[config.mk]
export PLATFORM = ihp-sg13g2
export DESIGN_NAME = board_io_cond
export DESIGN_NICKNAME = d
export VERILOG_FILES = /design/src/rtl/board_io_cond_pkg.sv /design/src/rtl/board_io_cond_debounce.sv /design/src/rtl/board_io_cond.sv
export SDC_FILE = /design/constraint.sdc
export NUM_CORES = 1
export LEC_CHECK = 0
export ABC_CLOCK_PERIOD_IN_PS = 3000
export BUFFER_PORTS_ARGS = -buffer_cell sg13g2_buf_2
export CAP_MARGIN = 20
export CORE_MARGIN = 20
export CORE_UTILIZATION = 50
export CTS_CLUSTER_SIZE = 6
export DETAILED_ROUTE_END_ITERATION = 8
export GPL_TIMING_DRIVEN = 0
export HOLD_SLACK_MARGIN = 0.15
export PLACE_DENSITY = 0.69
export RECOVER_POWER = 100
export SLEW_MARGIN = 20
export SYNTH_ARGS = -nofsm -noshare
export SYNTH_HDL_FRONTEND = slang
export SYNTH_SLANG_ARGS = --single-unit
export TNS_END_PERCENT = 10
[constraint.sdc]
create_clock -name clk -period 3 [get_ports clk]
set_clock_uncertainty 0.15 [all_clocks]
set_input_delay 0.3 -clock clk [delete_from_list [all_inputs] [get_ports clk]]
set_output_delay 0.3 -clock clk [all_outputs]
set_load 0.1 [all_outputs]
[src/rtl/board_io_cond_pkg.sv]
// Shared types and board defaults for the button/activity conditioner.
// Imported by the debounce channel and the top.
package board_io_cond_pkg;

  localparam int NSW_DEF        = 4;
  localparam int NACT_DEF       = 4;
  localparam int DEBOUNCE_W_DEF = 16;
  localparam int STRETCH_W_DEF  = 22;

  // Activity bit positions as wired on the board.
  localparam int ACT_SPARE   = 0;
  localparam int ACT_UART_RX = 1;
  localparam int ACT_UART_TX = 2;
  localparam int ACT_SPI_CSN = 3;

  typedef struct packed {
    logic s1;
    logic s2;
    logic s3;
  } sync3_t;

  function automatic logic toggled(input sync3_t s);
    return s.s2 ^ s.s3;
  endfunction

endpackage

[src/rtl/board_io_cond_debounce.sv]
// One switch channel: two-flop sync, stable-time counter,
// debounced level and registered edge pulses.
module io_debounce
  import board_io_cond_pkg::*;
#(
  parameter int   DEBOUNCE_W = DEBOUNCE_W_DEF,
  parameter logic RST_VAL    = 1'b1
) (
  input  logic clk,
  input  logic rst,
  input  logic raw,
  output logic db,
  output logic rise,
  output logic fall
);

  localparam logic [DEBOUNCE_W-1:0] ONE = 1;

  logic                  s1;
  logic                  s2;
  logic [DEBOUNCE_W-1:0] cnt;
  logic [DEBOUNCE_W-1:0] cnt_nxt;
  logic                  db_nxt;
  logic                  rise_nxt;
  logic                  fall_nxt;

  always_comb begin
    cnt_nxt  = '0;
    db_nxt   = db;
    rise_nxt = 1'b0;
    fall_nxt = 1'b0;
    if (s2 != db) begin
      if (cnt == '1) begin
        db_nxt   = s2;
        rise_nxt = s2;
        fall_nxt = ~s2;
      end else begin
        cnt_nxt = cnt + ONE;
      end
    end
  end

  always_ff @(posedge clk) begin
    if (rst) begin
      s1   <= RST_VAL;
      s2   <= RST_VAL;
      cnt  <= '0;
      db   <= RST_VAL;
      rise <= 1'b0;
      fall <= 1'b0;
    end else begin
      s1   <= raw;
      s2   <= s1;
      cnt  <= cnt_nxt;
      db   <= db_nxt;
      rise <= rise_nxt;
      fall <= fall_nxt;
    end
  end

endmodule

[src/rtl/board_io_cond.sv]
// Board input conditioner: debounced buttons with edge pulses
// and LED stretching of short activity on UART/SPI lines.
module board_io_cond
  import board_io_cond_pkg::*;
#(
  parameter int NSW        = NSW_DEF,
  parameter int NACT       = NACT_DEF,
  parameter int DEBOUNCE_W = DEBOUNCE_W_DEF,
  parameter int STRETCH_W  = STRETCH_W_DEF,
  parameter logic [NSW-1:0]  RST_SW   = '1,
  parameter logic [NACT-1:0] ACT_IDLE = '1
) (
  input  logic            clk,
  input  logic            rst,
  input  logic [NSW-1:0]  sw_raw,
  input  logic [NACT-1:0] act_in,
  output logic [NSW-1:0]  sw_db,
  output logic [NSW-1:0]  sw_rise,
  output logic [NSW-1:0]  sw_fall,
  output logic [NACT-1:0] act_led
);

  localparam logic [STRETCH_W-1:0] ONE = 1;

  for (genvar i = 0; i < NSW; i++) begin : g_sw
    io_debounce #(
      .DEBOUNCE_W (DEBOUNCE_W),
      .RST_VAL    (RST_SW[i])
    ) u_db (
      .clk  (clk),
      .rst  (rst),
      .raw  (sw_raw[i]),
      .db   (sw_db[i]),
      .rise (sw_rise[i]),
      .fall (sw_fall[i])
    );
  end

  for (genvar j = 0; j < NACT; j++) begin : g_act
    sync3_t               sy;
    logic [STRETCH_W-1:0] cnt;
    logic [STRETCH_W-1:0] cnt_nxt;
    logic                 led;

    // A fresh edge always reloads, even on the cycle the count expires.
    always_comb begin
      cnt_nxt = cnt;
      if (toggled(sy)) begin
        cnt_nxt = '1;
      end else if (cnt != '0) begin
        cnt_nxt = cnt - ONE;
      end
    end

    always_ff @(posedge clk) begin
      if (rst) begin
        sy  <= '{s1: ACT_IDLE[j], s2: ACT_IDLE[j], s3: ACT_IDLE[j]};
        cnt <= '0;
        led <= 1'b0;
      end else begin
        sy  <= '{s1: act_in[j], s2: sy.s1, s3: sy.s2};
        cnt <= cnt_nxt;
        led <= (cnt_nxt != '0);
      end
    end

    assign act_led[j] = led;
  end

endmodule
### Yosys cells after proc, flatten, opt, wreduce, memory -nomap -nowiden

Cells that the tools add are included.

| cells by class | value |
|---|---|
| $add $sub $neg | 8 |
| eq/ne operators | 8 |
| multiplexer cells | 8 |
| bitwise operators | 16 |
| reduce and logical (&&, ||, !) cells | 20 |

Operators by type and width:

| kind | count |
|---|---|
| 2-to-1 mux 22 bit | 8 |
| nonzero test 22 bit | 8 |
| subtractor 22 x 1 -> 22 bit (second input constant) | 4 |
| adder 16 x 1 -> 16 bit (second input constant) | 4 |
| equality test 16 bit (second input constant) | 4 |
| OR reduction 3 bit | 8 |
| inverter 1 bit | 12 |
| AND reduction 2 bit | 4 |
| != test 1 bit | 4 |
| XOR 1 bit | 4 |

| storage, ports and cells | value |
|---|---|
| register bits | 188 |
| input bits | 10 |
| output and inout bits | 16 |
| word-level logic and storage cells | 104 |

### Depth between registers and ports, before layout

Gate-level depths: netlist of run 1.

| depth | value |
|---|---|
| depth after elaboration | 4 |
| depth in mapped cells | 9 |
| gate-level depth less buffers | 5 |

### By module

A second synthesis of run 1 with hierarchy kept.

| second synthesis, totals | value |
|---|---|
| cells, all modules | 991 |
| area, all modules | 17,323.9 um2 |

Modules (own cells, without submodules):

| module | instances | cells an instance | area an instance (um2) | sequential area each (um2) |
|---|---|---|---|---|
| board_io_cond | 1 | 595 | 9,855.8 | 5,094.8 |
| io_debounce | 4 | 99 | 1,867.0 | 1,028.8 |

### Least setup slack after synthesis of run 1

OpenSTA, ideal clock, no wires.

| timing | value |
|---|---|
| path kind | reg-to-reg |
| start | reg g_act[3].cnt[1] |
| end | reg g_act[3].cnt[14] |
| data arrival time | 1.198 ns |
| required time | 2.718 ns |
| slack | 1.520 ns |
| stages on the path, launching flop included | 10 |
| path buffers | 4 |
| clock period less this slack | 1.480 ns |
| cells stage by stage | dfrbpq_1 buf_8 nor4_2 nand4_1 buf_4 or4_1 buf_4 buf_16 o21ai_1 a21oi_2 |

| between the ends | value |
|---|---|
| longest elaborated chain between the ends | 3 |
| elaborated cells between the ends (all ways) | 4 |
| classes of those cells | add/sub (1); mux (2); reduce/logical (1) |

RTL lines:

| item | RTL line | RTL |
|---|---|---|
| start: declaration | board_io_cond.sv:41 | `logic [STRETCH_W-1:0] cnt;` |
| start signal: assignment | board_io_cond.sv:62 | `cnt <= cnt_nxt;` |
| subtractor 22 x 1 -> 22 bit or nonzero test 22 bit (tied branches) | board_io_cond.sv:51, board_io_cond.sv:50 |  |
| 2-to-1 mux 22 bit * | board_io_cond.sv:50 | `end else if (cnt != '0) begin` |
| 2-to-1 mux 22 bit * | board_io_cond.sv:48 | `if (toggled(sy)) begin` |

Mark *: on every way between the ends. The rest lies on a longest branch, timed or not.
A chain may end at the register's enable or synchronous reset.

### Worst setup path in the final report of run 1

| timing | value |
|---|---|
| start | reg g_act[0].cnt[6] |
| end | reg g_act[0].cnt[6] |

| between the ends | value |
|---|---|
| longest elaborated chain between the ends | 3 |
| elaborated cells between the ends (all ways) | 4 |
| classes of those cells | add/sub (1); mux (2); reduce/logical (1) |

RTL lines:

| item | RTL line |
|---|---|
| start: declaration | board_io_cond.sv:41 |
| start signal: assignment | board_io_cond.sv:62 |
| subtractor 22 x 1 -> 22 bit or nonzero test 22 bit (tied branches) | board_io_cond.sv:51, board_io_cond.sv:50 |
| 2-to-1 mux 22 bit * | board_io_cond.sv:50 |
| 2-to-1 mux 22 bit * | board_io_cond.sv:48 |

Marked as above.

==> results of run 1 <==
## metal layers
| metal | routed length [um] | up-vias | global-route usage (%) |
|---|---|---|---|
| Metal5 | 3 | - | 0 |
| Metal4 | 480 | 2 | 0 |
| Metal3 | 11000 | 97 | 10.7 |
| Metal2 | 14200 | 3076 | 17.7 |
| Metal1 | - | 3964 | - |
## metrics by stage
stage                     std cells  setup WS (ps)  power (mW)
after floorplan                1190           1520        4.30
after global placement         1214           1390        4.42
after detailed placement       1244           1120        4.45
after CTS                      1319           1100        6.84
after global routing           1319            575        7.05
final                          1319            749        6.78
## power by group
group	internal, mW	switching (mW)	total, mW
Combinational	0.319	0.414	0.733
Sequential	3.60	0.0968	3.70
Clock	1.59	0.764	2.35
## final timing paths
check / from / end / slack (ps) / cells past startpoint
worst max register to register: g_act[0].cnt[6] / g_act[0].cnt[6] / 750 / 9
worst max-delay path: g_act[0].cnt[6] / g_act[0].cnt[6] / 750 / 9
worst min register to register: g_sw[2].u_db.s2 / g_sw[2].u_db.rise / 150 / 2
worst min-delay path: g_sw[2].u_db.s2 / g_sw[2].u_db.rise / 150 / 2
## critical path, stage by stage (launching register included)
cell           delay, ps
dfrbpq_1             210
nor4_1               540
nand4_1              200
buf_1                150
or3_1                160
buf_1                150
dlygate4sd2_1        270
buf_1                150
a21oi_1              100
nor2_1                40
## flip-flops by register name, summed over array words and instances (netlist names)
name / cells
g_sw.u_db.fall: 4
g_sw.u_db.s1: 4
g_sw.u_db.cnt: 64
g_sw.u_db.rise: 4
g_sw.u_db.s2: 4
g_act.cnt: 88
g_sw.u_db.db: 4
g_act.led: 4
g_act.sy: 12
## cells in the final DEF, fill, tap and decap left out, types with 4 or more instances in the layout
master	synthesis	routed
and2_1	17	17
xnor2_1	44	44
mux2_1	4	4
nand2b_1	14	14
or3_1	12	12
buf_1	60	124
a21o_1	5	5
or2_1	36	36
nor2b_1	5	5
nor3_1	36	36
xor2_1	64	64
buf_8	5	35
and3_1	8	8
nor2_1	129	130
buf_2	16	12
and4_1	12	12
nor4_1	29	33
inv_1	42	46
nand2_1	40	40
or4_1	9	9
a21oi_1	105	107
o21ai_1	41	41
buf_16	1	17
tiehi	1	188
dfrbpq_1	188	188
nand3_1	34	34
dlygate4sd3_1	0	23
nand4_1	23	23
## what timing repair did
| item | CTS | global route |
|---|---|---|
| hold endpoints to repair | 19 | 0 |
| hold buffers | 22 | 0 |
| setup buffers | 0 | 0 |
## area by class of cell
class | count | area, sq um
clock inverter | 4 | 21.8
timing repair buffer | 76 | 766
clock buffer | 49 | 1500
sequential | 188 | 9210
buffer | 87 | 726
fill | 1771 | 12900
multi-input combinational | 685 | 6900
inverter | 42 | 229
tie | 188 | 1360
## kinds of logic after synthesis
group	after synthesis
compound gates	158
simple gates	415
flops	188
buf+inv	129
xor+xnor	108
other cells	1
mux	4
==> impl_metrics.tcl, run 1 <==
set metrics [dict create \
    grt_pass1_vias 7325 \
    synth.largest_area_cell "dfrbpq_1" \
    vias_per_cell 5.41 \
    synth-compound-area-share_pct 8.63 \
    run_status "finished, violations left" \
    max_freq_mhz 444 \
    hp-class "reg2reg" \
    ctsResizeCount 0 \
    rows 48 \
    cts.sinks 188 \
    io_buffers 24 \
    drv_fanout 1 \
    fin_util_pct 61.6 \
    grt_max_degree 17 \
    antenna_cells 0 \
    final_cell_area_sq_um 20700 \
    synth.area.top_cells "dfrbpq_1 (53%), a21oi_1 (5.5%), nor2_1 (5.4%)" \
    fin_crit_sh_pct 75.0 \
    critPathCaptureType "flop" \
    ys_seq_area_share_pct 53.5 \
    wl_mm 25.7 \
    cts_max_level 5 \
    syn_to_final_growth_pct 20.3 \
    holdWs_ps 152 \
    drc 0 \
    yosys_warnings 1 \
    hpwlAfterDp_mm 18.5 \
    synthMuxAreaShare_pct 0.421 \
    synthXorXnorAreaFrac_pct 9.10 \
    drt_first_pass_iters 5 \
    die_x_um 226 \
    ys_ff_latch 188 \
    wl_per_cell_um 19.5 \
    cts-buffers-inserted 49 \
    path_max_fanout 8 \
    crit_arrival_ps 2350 \
    synthSimpleGateAreaFrac_pct 22.2 \
    die_area_sq_um 50900 \
    start_util_pct 51.2 \
    nWellTaps 0 \
    ir_drop_uv 6640 \
    grt-ovfl-total 0 \
    min_period_ps 2250 \
    hold_viol 0 \
    ys_types 35 \
    syn_area_per_cell_sq_um 17.2 \
    clk_path_buf_depth 3 \
    antenna_found_initial 0 \
    tightest_slew_ps 617 \
    drtIter0Drc 313 \
    insertion_delay_ps 370 \
    synthFlopType "dfrbpq_1" \
    cp_data_required_time_ps 3100 \
    dr_total_vias 7139 \
    violations "max-fanout violations" \
    antenna_left 0 \
    syn_inst 1003 \
    fin_tns_setup_ps 0 \
    cts_tree "done" \
    post_dp_cell_area_sq_um 19000 \
    syn-cell-area_sq_um 17200 \
    grt_use_total_pct 6.92 \
    yosys-top-cells-count "dfrbpq_1 (188), nor2_1 (129), a21oi_1 (105)" \
    root_buffer "buf_8" \
    final-max-slew-violation-count 0 \
    grt_first_pass_wirelength_mm 43.0 \
    cts.clk_slew.worst_paths_ps 30 \
    final_net_count 1327 \
    synth_comb_area_leader "simple AND/OR/NAND/NOR gates" \
    core_sq_um 33600 \
    drive_above_1_share_pct 5.16 \
    cp-start-kind "flop" \
    cap_viol_max_count 0 \
    synth_top_area_share_pct 53.5 \
    yosysMostFrequentCell "dfrbpq_1" \
    max_slew_margin_pct 75.4 \
    finalWeightedCongestion 0.468 \
    rsz0062_at_grt "no" \
    setup_viol 0 \
    p_leak_nw 906 \
    die_y_um 226 \
    critical_path_class "reg2reg" \
    power.density_nw_per_um2 327 \
    io_pins 26 \
]
Power figures use the tool's default switching activity.
==> inputs of run 2 (changes only) <==
--- a/config.mk
+++ b/config.mk
@@ -5,7 +5,7 @@
 export SDC_FILE = /design/constraint.sdc
 export NUM_CORES = 1
 export LEC_CHECK = 0
-export ABC_CLOCK_PERIOD_IN_PS = 3000
+export ABC_CLOCK_PERIOD_IN_PS = 1890
 export BUFFER_PORTS_ARGS = -buffer_cell sg13g2_buf_2
 export CAP_MARGIN = 20
 export CORE_MARGIN = 20
@@ -14,7 +14,7 @@
 export DETAILED_ROUTE_END_ITERATION = 8
 export GPL_TIMING_DRIVEN = 0
 export HOLD_SLACK_MARGIN = 0.15
-export PLACE_DENSITY = 0.69
+export PLACE_DENSITY = 0.71
 export RECOVER_POWER = 100
 export SLEW_MARGIN = 20
 export SYNTH_ARGS = -nofsm -noshare
==> constraint.sdc (replaced) <==
create_clock -name clk -period 1.89 [get_ports clk]
set_clock_uncertainty 0.15 [all_clocks]
set_input_delay 0.189 -clock clk [delete_from_list [all_inputs] [get_ports clk]]
set_output_delay 0.189 -clock clk [all_outputs]
set_load 0.1 [all_outputs]
==> impl_metrics.tcl, run 2 (synthesis results as in run 1) <==
set metrics [dict create \
    critPathCaptureType "flop" \
    rows 48 \
    power_mw 10.8 \
    worstHoldEndpoint "g_sw[2].u_db.cnt[0]" \
    drc 0 \
    preCtsSetupSlack_ps 38.9 \
    setup_viol 0 \
    multi_input_area_sq_um 6930 \
    cp_data_required_time_ps 1990 \
    hpwlAfterDp_mm 18.6 \
    max_freq_mhz 569 \
    ir_drop_uv 9940 \
    power.density_nw_per_um2 518 \
    clk_path_buf_depth 3 \
    cts.clk_slew.worst_paths_ps 30 \
    holdWs_ps 152 \
    dp_cells 1244 \
    r2r_cells 10 \
    p_leak_nw 909 \
    r2r_end "g_act[1].cnt[3]" \
    drv_fanout 1 \
    largest_reg_flops 88 \
    run_status "finished, violations left" \
    antenna_cells 0 \
    die_area_sq_um 50900 \
    critPathTopFamily "buffers and inverters" \
    grt-ovfl-total 0 \
    min_period_ps 1760 \
    cts_tree "done" \
    pwr-share-comb_pct 11.1 \
    wl_metal3_mm 10.5 \
    min_path_cells 1 \
    drive_above_1_share_pct 6.36 \
    cpPeakStageDelay_ps 230 \
    io_pins 26 \
    cts.sinks 188 \
    holdCritStartpoint "g_sw[2].u_db.cnt[0]" \
    antenna_left 0 \
    power.switching_mw 2.02 \
    final_cell_area_sq_um 20800 \
    final-max-slew-violation-count 0 \
    crit_arrival_ps 1860 \
    max_slew_margin_pct 82.7 \
    path_cells "or4_1, buf_4, buf_1, nor3_2, nand3_1, buf_1, buf_2, buf_1, a21oi_1, nor2_1" \
    seq_power_share_pct 54.5 \
    cts_max_level 5 \
    final_cell_mix "dfrbpq_1 (188), tiehi (188), nor2_1 (130)" \
    finalWeightedCongestion 0.466 \
    hold_viol 0 \
    cp-start-kind "flop" \
    fin_crit_sh_pct 93.0 \
    cp_num_buf_inv 5 \
    drt-metal2-wl_mm 14.5 \
    cp_common_cell "buf_1" \
    nWellTaps 0 \
    p_sw_share_pct 18.7 \
    violations "max-fanout violations" \
    intPower_mw 8.76 \
    core_sq_um 33600 \
    critical_path_class "reg2reg" \
    io_buffers 24 \
    wl_metal4_um 556 \
    final_cells 1321 \
    wl_mm 25.6 \
    rr_startpoint "g_act[1].cnt[0]" \
    wl_per_cell_um 19.4 \
    setup_ws_ps 132 \
    root_buffer "buf_8" \
    hp-class "reg2reg" \
    ff2ff_setup_slack_ps 130 \
    grt_max_degree 17 \
    reg_top3 "g_act.cnt x88, g_sw.u_db.cnt x64, g_act.sy x12" \
    start_util_pct 51.2 \
    final_net_count 1329 \
    grt_use_total_pct 6.85 \
    die_x_um 226 \
    die_y_um 226 \
    path_max_fanout 8 \
    syn_to_final_growth_pct 21.0 \
    cp_slowest_cell "or4_1" \
    fin_util_pct 62.0 \
    nFillCells 1742 \
    rsz0062_at_grt "no" \
    insertion_delay_ps 370 \
    antenna_found_initial 0 \
    dr_total_vias 7152 \
    grt_first_pass_wirelength_mm 42.5 \
    clkPwrFrac_pct 34.4 \
    post_dp_cell_area_sq_um 19000 \
    largest_register "g_act.cnt" \
    grt_pass1_vias 7227 \
    drtIter0Drc 330 \
    fin_tns_setup_ps 0 \
    cts-buffers-inserted 49 \
    cap_viol_max_count 0 \
    drt_first_pass_iters 4 \
    regArea_sq_um 9210 \
    tightest_slew_ps 435 \
    vias_per_cell 5.41 \
]
==> run 2: cell types whose count changed in the layout (fill, tap and decap cells not counted) <==
| cell | delta |
|---|---|
| buf_1 | -9 |
| buf_2 | +5 |
| buf_4 | +5 |
| buf_8 | +3 |
| nor4_1 | -2 |
| nor4_2 | +2 |
| dlygate4sd2_1 | -1 |
| dlygate4sd3_1 | -1 |
| nor3_1 | -1 |
| nor3_2 | +1 |
==> run 2: worst max path at each step <==
stage          cells after the start               end            start
6_report                          10   g_act[1].cnt[3]  g_act[1].cnt[0]
5_1_grt                            8  g_act[2].cnt[10]  g_act[2].cnt[2]
4_1_cts                            9      g_act[1].led  g_act[1].cnt[0]
3_5_place_dp                       9      g_act[1].led  g_act[1].cnt[0]
3_3_place_gp                       7      g_act[1].led  g_act[1].cnt[0]
2_1_floorplan                      9  g_act[3].cnt[14]  g_act[3].cnt[1]
==> run 2: repair_timing <==
action | 4_1_cts | 5_1_grt
hold buffers | 22 | 0
setup buffers | 0 | 2
gates resized for setup | 0 | 2
endpoints found under the setup margin | 0 | 8
endpoints found under the hold margin | 24 | 0
==> run 2: metal layers <==
layer / track usage (%) / vias up / share of wire [%]
Metal1: - / 3977 / -
Metal2: 17.9 / 3048 / 57
Metal3: 10.4 / 127 / 41
Metal4: 0 / 0 / 2.2
Metal5: 0 / - / 0
==> run 2: power groups by stage <==
stage	clock (mW)	combinational [mW]	sequential [mW]
5_1_grt	3.94	1.34	5.90
3_3_place_gp	0	1.10	5.91
2_1_floorplan	0	0.939	5.88
3_5_place_dp	0	1.14	5.92
4_1_cts	3.77	1.18	5.88
6_report	3.71	1.19	5.88
==> run 2: layout make-up <==
type | instances | share of cell area, %
Sequential cell | 188 | 44.2
Timing Repair Buffer | 78 | 3.75
Clock buffer | 49 | 7.22
Inverter | 42 | 1.10
Clock inverter | 4 | 0.104
Multi-Input combinational cell | 685 | 33.2
Tie cell | 188 | 6.55
Buffer | 87 | 3.85
==> run 2: worst register-to-register path, stage by stage, from the launching register on <==
cell	delay (ps)
dfrbpq_1	210
or4_1	230
buf_4	90
buf_1	150
nor3_2	140
nand3_1	90
buf_1	140
buf_2	120
buf_1	150
a21oi_1	120
nor2_1	50
